`config.mk`:
```
export PLATFORM = asap7
export DESIGN_NAME = gl_reg_sta_flat
export DESIGN_NICKNAME = d
export VERILOG_FILES = /design/src/rtl/gl_reg_sta_if.sv /design/src/rtl/gl_reg_sta.sv /design/src/flat_wrapper.sv
export SDC_FILE = /design/constraint.sdc
export NUM_CORES = 1
export LEC_CHECK = 0
export BUFFER_PORTS_ARGS = -buffer_cell BUFx3_ASAP7_75t_R
export CORE_MARGIN = 1
export CORE_UTILIZATION = 46
export CORNER = BC
export CTS_CLUSTER_DIAMETER = 25
export DETAILED_ROUTE_END_ITERATION = 10
export PLACE_DENSITY = 0.86
export SLEW_MARGIN = 30
export SYNTH_ARGS = -nofsm -noshare
export SYNTH_HDL_FRONTEND = slang
export SYNTH_SLANG_ARGS = --single-unit
export TNS_END_PERCENT = 5
```
`constraint.sdc`:
```
# times in ps, capacitances in fF
create_clock -name clk -period 110 [get_ports clk]
set_clock_uncertainty 10 [all_clocks]
set_input_delay 22 -clock clk [delete_from_list [all_inputs] [get_ports clk]]
set_output_delay 22 -clock clk [all_outputs]
set_load 3 [all_outputs]
```
`src/rtl/gl_reg_sta_if.sv`:
```
// gl_reg_sta_if: bus bundle for the data-register and sticky-status slices.
interface gl_reg_sta_if #(
    parameter int REG_W = 8,
    parameter int STA_W = 8
);
    logic             reg_we;
    logic [REG_W-1:0] reg_wdat;
    logic [REG_W-1:0] reg_q;
    logic             sta_rst0;
    logic [STA_W-1:0] sta_set;
    logic [STA_W-1:0] sta_clr;
    logic [STA_W-1:0] sta_q;
    logic [STA_W-1:0] sta_irq;

    modport master (
        output reg_we, reg_wdat, sta_rst0, sta_set, sta_clr,
        input  reg_q, sta_q, sta_irq
    );

    modport slave (
        input  reg_we, reg_wdat, sta_rst0, sta_set, sta_clr,
        output reg_q, sta_q, sta_irq
    );
endinterface

```
`src/rtl/gl_reg_sta.sv`:
```
// gl_reg_sta: write-enabled data register plus set-beats-clear sticky status with irq.
// GLSTA_IRQ_LEVEL_EN: sta_irq mirrors sta_q (level) instead of a one-cycle set pulse.
module gl_reg_sta #(
    parameter int               REG_W    = 8,
    parameter int               STA_W    = 8,
    parameter logic [REG_W-1:0] REG_RSTV = '0
) (
    input logic          clk,
    input logic          srstz,
    gl_reg_sta_if.slave  bus
);
    logic [REG_W-1:0] reg_r;
    logic [STA_W-1:0] sta_r;

    always_ff @(posedge clk) begin
        if (!srstz) begin
            reg_r <= REG_RSTV;
            sta_r <= '0;
        end else begin
            if (bus.reg_we) reg_r <= bus.reg_wdat;
            // set is OR'd after the clear mask so a colliding clear is lost
            sta_r <= bus.sta_rst0 ? '0 : (sta_r & ~bus.sta_clr) | bus.sta_set;
        end
    end

`ifdef GLSTA_IRQ_LEVEL_EN
    assign bus.sta_irq = sta_r;
`else
    logic [STA_W-1:0] irq_r;

    always_ff @(posedge clk) begin
        if (!srstz || bus.sta_rst0) irq_r <= '0;
        else irq_r <= bus.sta_set;
    end

    assign bus.sta_irq = irq_r;
`endif

    assign bus.reg_q = reg_r;
    assign bus.sta_q = sta_r;
endmodule

```
`src/flat_wrapper.sv`:
```
// flat-port wrapper written by rule: the top's interface ports become plain ports
module gl_reg_sta_flat 
#(
    parameter int               REG_W    = 8,
    parameter int               STA_W    = 8,
    parameter logic [REG_W-1:0] REG_RSTV = '0
)
  (clk, srstz, bus_reg_we, bus_reg_wdat, bus_sta_rst0, bus_sta_set, bus_sta_clr, bus_reg_q, bus_sta_q, bus_sta_irq);
  gl_reg_sta_if #(.REG_W(REG_W), .STA_W(STA_W)) bus_i ();
  input logic clk;
  input logic srstz;
  input wire logic [$bits(bus_i.reg_we)-1:0] bus_reg_we;
  input wire logic [$bits(bus_i.reg_wdat)-1:0] bus_reg_wdat;
  input wire logic [$bits(bus_i.sta_rst0)-1:0] bus_sta_rst0;
  input wire logic [$bits(bus_i.sta_set)-1:0] bus_sta_set;
  input wire logic [$bits(bus_i.sta_clr)-1:0] bus_sta_clr;
  output wire logic [$bits(bus_i.reg_q)-1:0] bus_reg_q;
  output wire logic [$bits(bus_i.sta_q)-1:0] bus_sta_q;
  output wire logic [$bits(bus_i.sta_irq)-1:0] bus_sta_irq;
  assign bus_i.reg_we = bus_reg_we;
  assign bus_i.reg_wdat = bus_reg_wdat;
  assign bus_i.sta_rst0 = bus_sta_rst0;
  assign bus_i.sta_set = bus_sta_set;
  assign bus_i.sta_clr = bus_sta_clr;
  assign bus_reg_q = bus_i.reg_q;
  assign bus_sta_q = bus_i.sta_q;
  assign bus_sta_irq = bus_i.sta_irq;
  gl_reg_sta #(.REG_W(REG_W), .STA_W(STA_W), .REG_RSTV(REG_RSTV)) u_core (.clk(clk), .srstz(srstz), .bus(bus_i));
endmodule
```
==> run metrics, run 1 <==
Power, Total 0.656 mW; syn_nets 129; global-route wire length before repair 511 microns; Die W 7.38 microns; Cell Area, Synth 13.3 sq um; drt drc 0; RR Startpoint u_core.bus.sta_q[1]; r2r setup slk -2 ps; hold crit path type input port to register; Tcrit/Tclk final 124%; max-slew violations 0; WL M4 25 microns; Clock transition at path regs 29 ps; global route overflow 0; Min-Delay Endpoint u_core.bus.reg_q[7]; dominant cell type by area after synthesis DFFHQNx1; RSZ-0062 raised after global routing yes; CTS resizes 0; Setup violations, final 25; initial core utilization 48.5%; IR drop worst, VDD 14.0 mV; LEAKAGE 14.9 nW; pin count of the biggest net entering global routing 25; wire length per cell 1.30 microns; Hold Vio Cnt, Final 0; Port Buffer Count 51; pre-CTS setup slack 4.03 ps; hold wc startpoint srstz; number of cell rows 19; Worst Setup Start Kind register; sequential area share after synthesis 52.6%; FF+latch count, synth 24; Placed Instance Area 18.3 sq um; max-cap viol count 0; Highest Clock Rate 7.33 GHz; Iter 0 DRT Violations 17; worst reg2reg path depth 4; highest routed layer M5; HPWL Detailed 203 microns; worst slew pin tran 46.8 ps; final net count 234; Required @ worst endpoint 78 ps; vias post-DR 1,205; layout cell share with drive strength beyond 1 64.9%; Area Growth Syn to Fin 70.4%; Mean Syn Cell Area 0.132 sq um; status complete, but fails checks; Pwr per Cell Area 28,900 nW/um^2; Cells on Worst Hold Path 2; Yosys cell types 13; IO Pins 52; Synth warnings 1; final WL 316 microns; Post-Synthesis Cells 101; M2 wire length 93 microns; post-layout min period 136 ps; relative slew slack 85.4%; H-tree levels 1; TritonCTS clock tree done; failing checks setup timing; design area 22.7 sq um; Worst Slack Setup Final -26.4 ps; gr usage total 7.63%; CTS Root Cell BUFx2; die area 54.4 sq um; worst-path maximum fanout 2; Worst Setup End Kind output pin; r2r endpoint u_core.bus.sta_q[1]; Initial DRT Pass Iterations 4; Via density 4.96; worst setup path category register to output pin; Die H 7.38 microns; Num CTS Buffers 3; Antenna Nets Post-Route 0; gpl congestion 0.487; wire length on M3 159 microns; top cells by area, synth DFFHQNx1, NOR2x1, INVx1, OA211x2, OA21x2; vias in the first global route 1,283; Worst EP arrival 104 ps; clock buffer depth 2; CTS Sinks 24; fillers 133; Core ar. 27.4 sq um; clock latency on the worst-skew pair 36 ps; ANT cells 0; top-area cell type share of the netlist area 52.6%
[how the worst max path moves through the flow]
stage                        startpoint                  end  slack [ps]  cells after the start
global route        u_core.bus.reg_q[7]         bus_reg_q[7]         -30                      2
CTS                 u_core.bus.reg_q[0]         bus_reg_q[0]         -27                      2
detailed placement           bus_reg_we  u_core.bus.reg_q[7]           4                      3
finish              u_core.bus.reg_q[7]         bus_reg_q[7]         -26                      2
floorplan                  bus_sta_rst0  u_core.bus.sta_q[6]          20                      3
global placement             bus_reg_we  u_core.bus.reg_q[7]           5                      3
[cells in the final DEF, fill, tap and decap left out]
cell,n
OA211x2,8
INVx3,1
AND2x2,6
INVx1,24
BUFx3,64
BUFx2,43
INVx2,1
NOR2x1,16
OA21x2,8
DFFHQNx1,24
AND3x1,8
AND2x4,2
[kinds of logic (layout without fill, tap and decap cells)]
logic type | count (synthesis) | count (layout) | synth area share (%)
buffers and inverters | 29 | 133 | 12.4
AND/OR/NAND/NOR | 32 | 32 | 21.9
AO/OA/AOI/OAI | 16 | 16 | 13.1
flip-flops | 24 | 24 | 52.6
[Yosys cell counts]
cell type / number
DFFHQNx1: 24
INVx1: 24
NOR2x1: 16
AND3x1: 8
OA211x2: 8
OA21x2: 8
AND2x2: 6
AND2x4: 2
BUFx12f: 1
BUFx2: 1
BUFx3: 1
BUFx4f: 1
INVx2: 1
[worst max-delay path, stage by stage, from the launching register on]
cell	delay [ps]
DFFHQNx1	44
INVx1	9
BUFx3	15
[timing repair]
action | 4_1_cts | 5_1_grt
hold buffers | 40 | 0
setup endpoints to repair | 24 | 24
pin swaps | 0 | 0
hold endpoints to repair | 24 | 0
setup buffers | 6 | 7
[layout make-up]
cell class,instances,area (sq um),area share [%]
inverters,25,1.11,4.88
multi-input cells,48,4.67,20.6
repair buffers,104,8.51,37.5
well taps,38,1.11,4.88
clock buffers,3,0.219,0.964
clock inverters,1,0.0729,0.321
flip-flops and latches,24,7.00,30.8
[flip-flops by register name, summed over array words and instances, names as in the netlist]
| signal | count |
|---|---|
| u_core.bus.reg_q | 8 |
| u_core.bus.sta_irq | 8 |
| u_core.bus.sta_q | 8 |
[metrics by stage]
stage	utilization, %	hold WS [ps]	cells	setup TNS [ps]
after floorplan	-	11.5	101	0
after global placement	66.9	23.1	186	0
after detailed placement	66.9	23.3	186	0
after CTS	80.5	0.997	236	-586
after global routing	82.7	1.11	243	-663
final	82.7	2.84	243	-565
[where the power goes]
group / total, mW / internal, mW / switching [mW]
combinational: 0.161 / 0.0989 / 0.0623
sequential: 0.350 / 0.342 / 0.00821
clock: 0.145 / 0.0427 / 0.102
total: 0.656 / 0.484 / 0.173
[layer usage]
metal	vias to the layer above	GRT usage, %
M3	67	16.7
M2	586	11.9
M4	39	2.55
M5	0	6.20
M7	-	0
M1	513	-
M6	0	0
(Power assumes the default switching activity.)
==> inputs of run 2 (changes only) <==
CORE_UTILIZATION = 40   (was 46)
PLACE_DENSITY = 0.77   (was 0.86)
==> run metrics, run 2 (synthesis results as in run 1) <==
design area 21.5 sq um (was 22.7 sq um); relative slew slack 87.9% (was 85.4%); TritonCTS clock tree done (unchanged); HPWL Detailed 195 microns (was 203 microns); Worst Slack Setup Final -28.8 ps (was -26.4 ps); IO Pins 52 (unchanged); max-slew violations 0 (unchanged); vias post-DR 1,086 (was 1,205); fin cells 232 (was 243); pin count of the biggest net entering global routing 25 (unchanged); CTS Sinks 24 (unchanged); RSZ-0062 raised after global routing yes (unchanged); status complete, but fails checks (unchanged); CP bufs+invs 2 (unchanged); final WL 284 microns (was 316 microns); Net Sw Frac 26.5% (was 26.3%); ANT cells 0 (unchanged); Initial DRT Pass Iterations 2 (was 4); Iter 0 DRT Violations 9 (was 17); CTS Root Cell BUFx2 (unchanged); Via density 4.68 (was 4.96); Die H 7.77 microns (was 7.38 microns); Placed Instance Area 18.5 sq um (was 18.3 sq um); Hold Vio Cnt, Final 0 (unchanged); area occupied by multi-input gates 4.67 sq um (unchanged); final net count 219 (was 234); worst slew pin tran 38.6 ps (was 46.8 ps); Area Growth Syn to Fin 61.7% (was 70.4%); Largest delay share family, worst path flip-flops (unchanged); CP max stage cell DFFHQNx1 (unchanged); Setup violations, final 24 (was 25); global-route wire length before repair 473 microns (was 511 microns); commonest non-fill, non-tap cell in the layout BUFx3 (unchanged); Pwr per Cell Area 29,900 nW/um^2 (was 28,900 nW/um^2); Max stage delay on crit path 45 ps (was 44 ps); post-layout min period 139 ps (was 136 ps); Worst Setup End Kind output pin (unchanged); wire length per cell 1.22 microns (was 1.30 microns); layout cell share with drive strength beyond 1 62.1% (was 64.9%); crit-path cells INVx1, BUFx3 (unchanged); Required @ worst endpoint 78 ps (about the same); vias in the first global route 1,186 (was 1,283); worst setup path category register to output pin (unchanged); Clock transition at path regs 32 ps (was 29 ps); Clock power frac 22.8% (was 22.1%); Die W 7.77 microns (was 7.38 microns); clock latency on the worst-skew pair 36 ps (about the same); H-tree levels 1 (unchanged); gr usage total 6.09% (was 7.63%); gpl congestion 0.488 (was 0.487); worst-path maximum fanout 2 (unchanged); Core ar. 32.5 sq um (was 27.4 sq um); die area 60.3 sq um (was 54.4 sq um); sequential power share 54.6% (was 53.4%); LEAKAGE 13.2 nW (was 14.9 nW); initial core utilization 41.0% (was 48.5%); failing checks setup timing (unchanged); Worst EP arrival 107 ps (was 104 ps); IR drop worst, VDD 15.2 mV (was 14.0 mV); max-cap viol count 0 (unchanged); Seq. cell area 7.00 sq um (unchanged); fillers 167 (was 133); Int Power 0.473 mW (was 0.484 mW); Num CTS Buffers 3 (unchanged); hold crit path type input port to register (unchanged); number of cell rows 21 (was 19); global route overflow 0 (unchanged); commonest cells after routing, fill and taps aside BUFx3, BUFx2, INVx1, DFFHQNx1, NOR2x1 (unchanged); Port Buffer Count 51 (unchanged); Tcrit/Tclk final 126% (was 124%); Highest Clock Rate 7.20 GHz (was 7.33 GHz); clock buffer depth 2 (unchanged); Antenna Nets Post-Route 0 (unchanged); pre-CTS setup slack 3.43 ps (was 4.03 ps); Worst Setup Start Kind register (unchanged); Gate power share 22.6% (was 24.6%); Psw 0.171 mW (was 0.173 mW); Post-Place Cells 190 (was 186); drt drc 0 (unchanged)
run 2: cell type report:
| cell class | count | area share (%) |
|---|---|---|
| clock buffers | 3 | 1.02 |
| clock inverters | 1 | 0.339 |
| inverters | 25 | 5.15 |
| multi-input cells | 48 | 21.7 |
| flip-flops and latches | 24 | 32.5 |
| well taps | 42 | 5.69 |
| repair buffers | 89 | 33.6 |
run 2: worst reg2reg max path: stages, from the launching register on:
cell	delay [ps]
DFFHQNx1	45
NOR2x1	9
OA21x2	16
BUFx2	12
run 2: stage by stage:
| step | TNS (ps) | util (%) | power, mW | hold WS, ps |
|---|---|---|---|---|
| global route | -682 | 66.3 | 0.659 | 0.501 |
| floorplan | 0 | - | 0.425 | 11.5 |
| detailed placement | 0 | 56.9 | 0.480 | 23.5 |
| finish | -590 | 66.3 | 0.644 | 0.504 |
| global placement | 0 | 56.9 | 0.479 | 23.2 |
| CTS | -591 | 66.1 | 0.644 | 0.143 |
run 2: layer usage:
| layer | vias to the layer above | track usage [%] | wire length (microns) |
|---|---|---|---|
| M1 | 483 | - | - |
| M2 | 519 | 10.5 | 102 |
| M6 | 0 | 0 | 0 |
| M5 | 0 | 2.33 | 13 |
| M7 | - | 0 | 0 |
| M3 | 67 | 12.4 | 124 |
| M4 | 17 | 4.69 | 43 |
run 2: final timing paths:
path | from | endpoint | slack [ps] | cells after the start
worst max register to register | u_core.bus.reg_q[3] | u_core.bus.reg_q[3] | 14 | 3
worst max-delay path | u_core.bus.sta_q[7] | bus_sta_q[7] | -29 | 2
worst min-delay path | srstz | u_core.bus.reg_q[1] | 0.5 | 2
worst min register to register | u_core.bus.reg_q[0] | u_core.bus.reg_q[0] | 41 | 2
run 2: power groups by stage:
stage	Combinational, mW	Sequential (mW)	Clock, mW
finish	0.145	0.352	0.147
global route	0.151	0.353	0.155
CTS	0.145	0.352	0.147
detailed placement	0.117	0.364	0
global placement	0.115	0.364	0
floorplan	0.0627	0.363	0
run 2: repair_timing:
action / 4_1_cts / 5_1_grt
endpoints found under the hold margin: 23 / 1
hold buffers: 37 / 1
setup buffers: 0 / 0
gates resized for setup: 0 / 0
setup endpoints to repair: 24 / 24
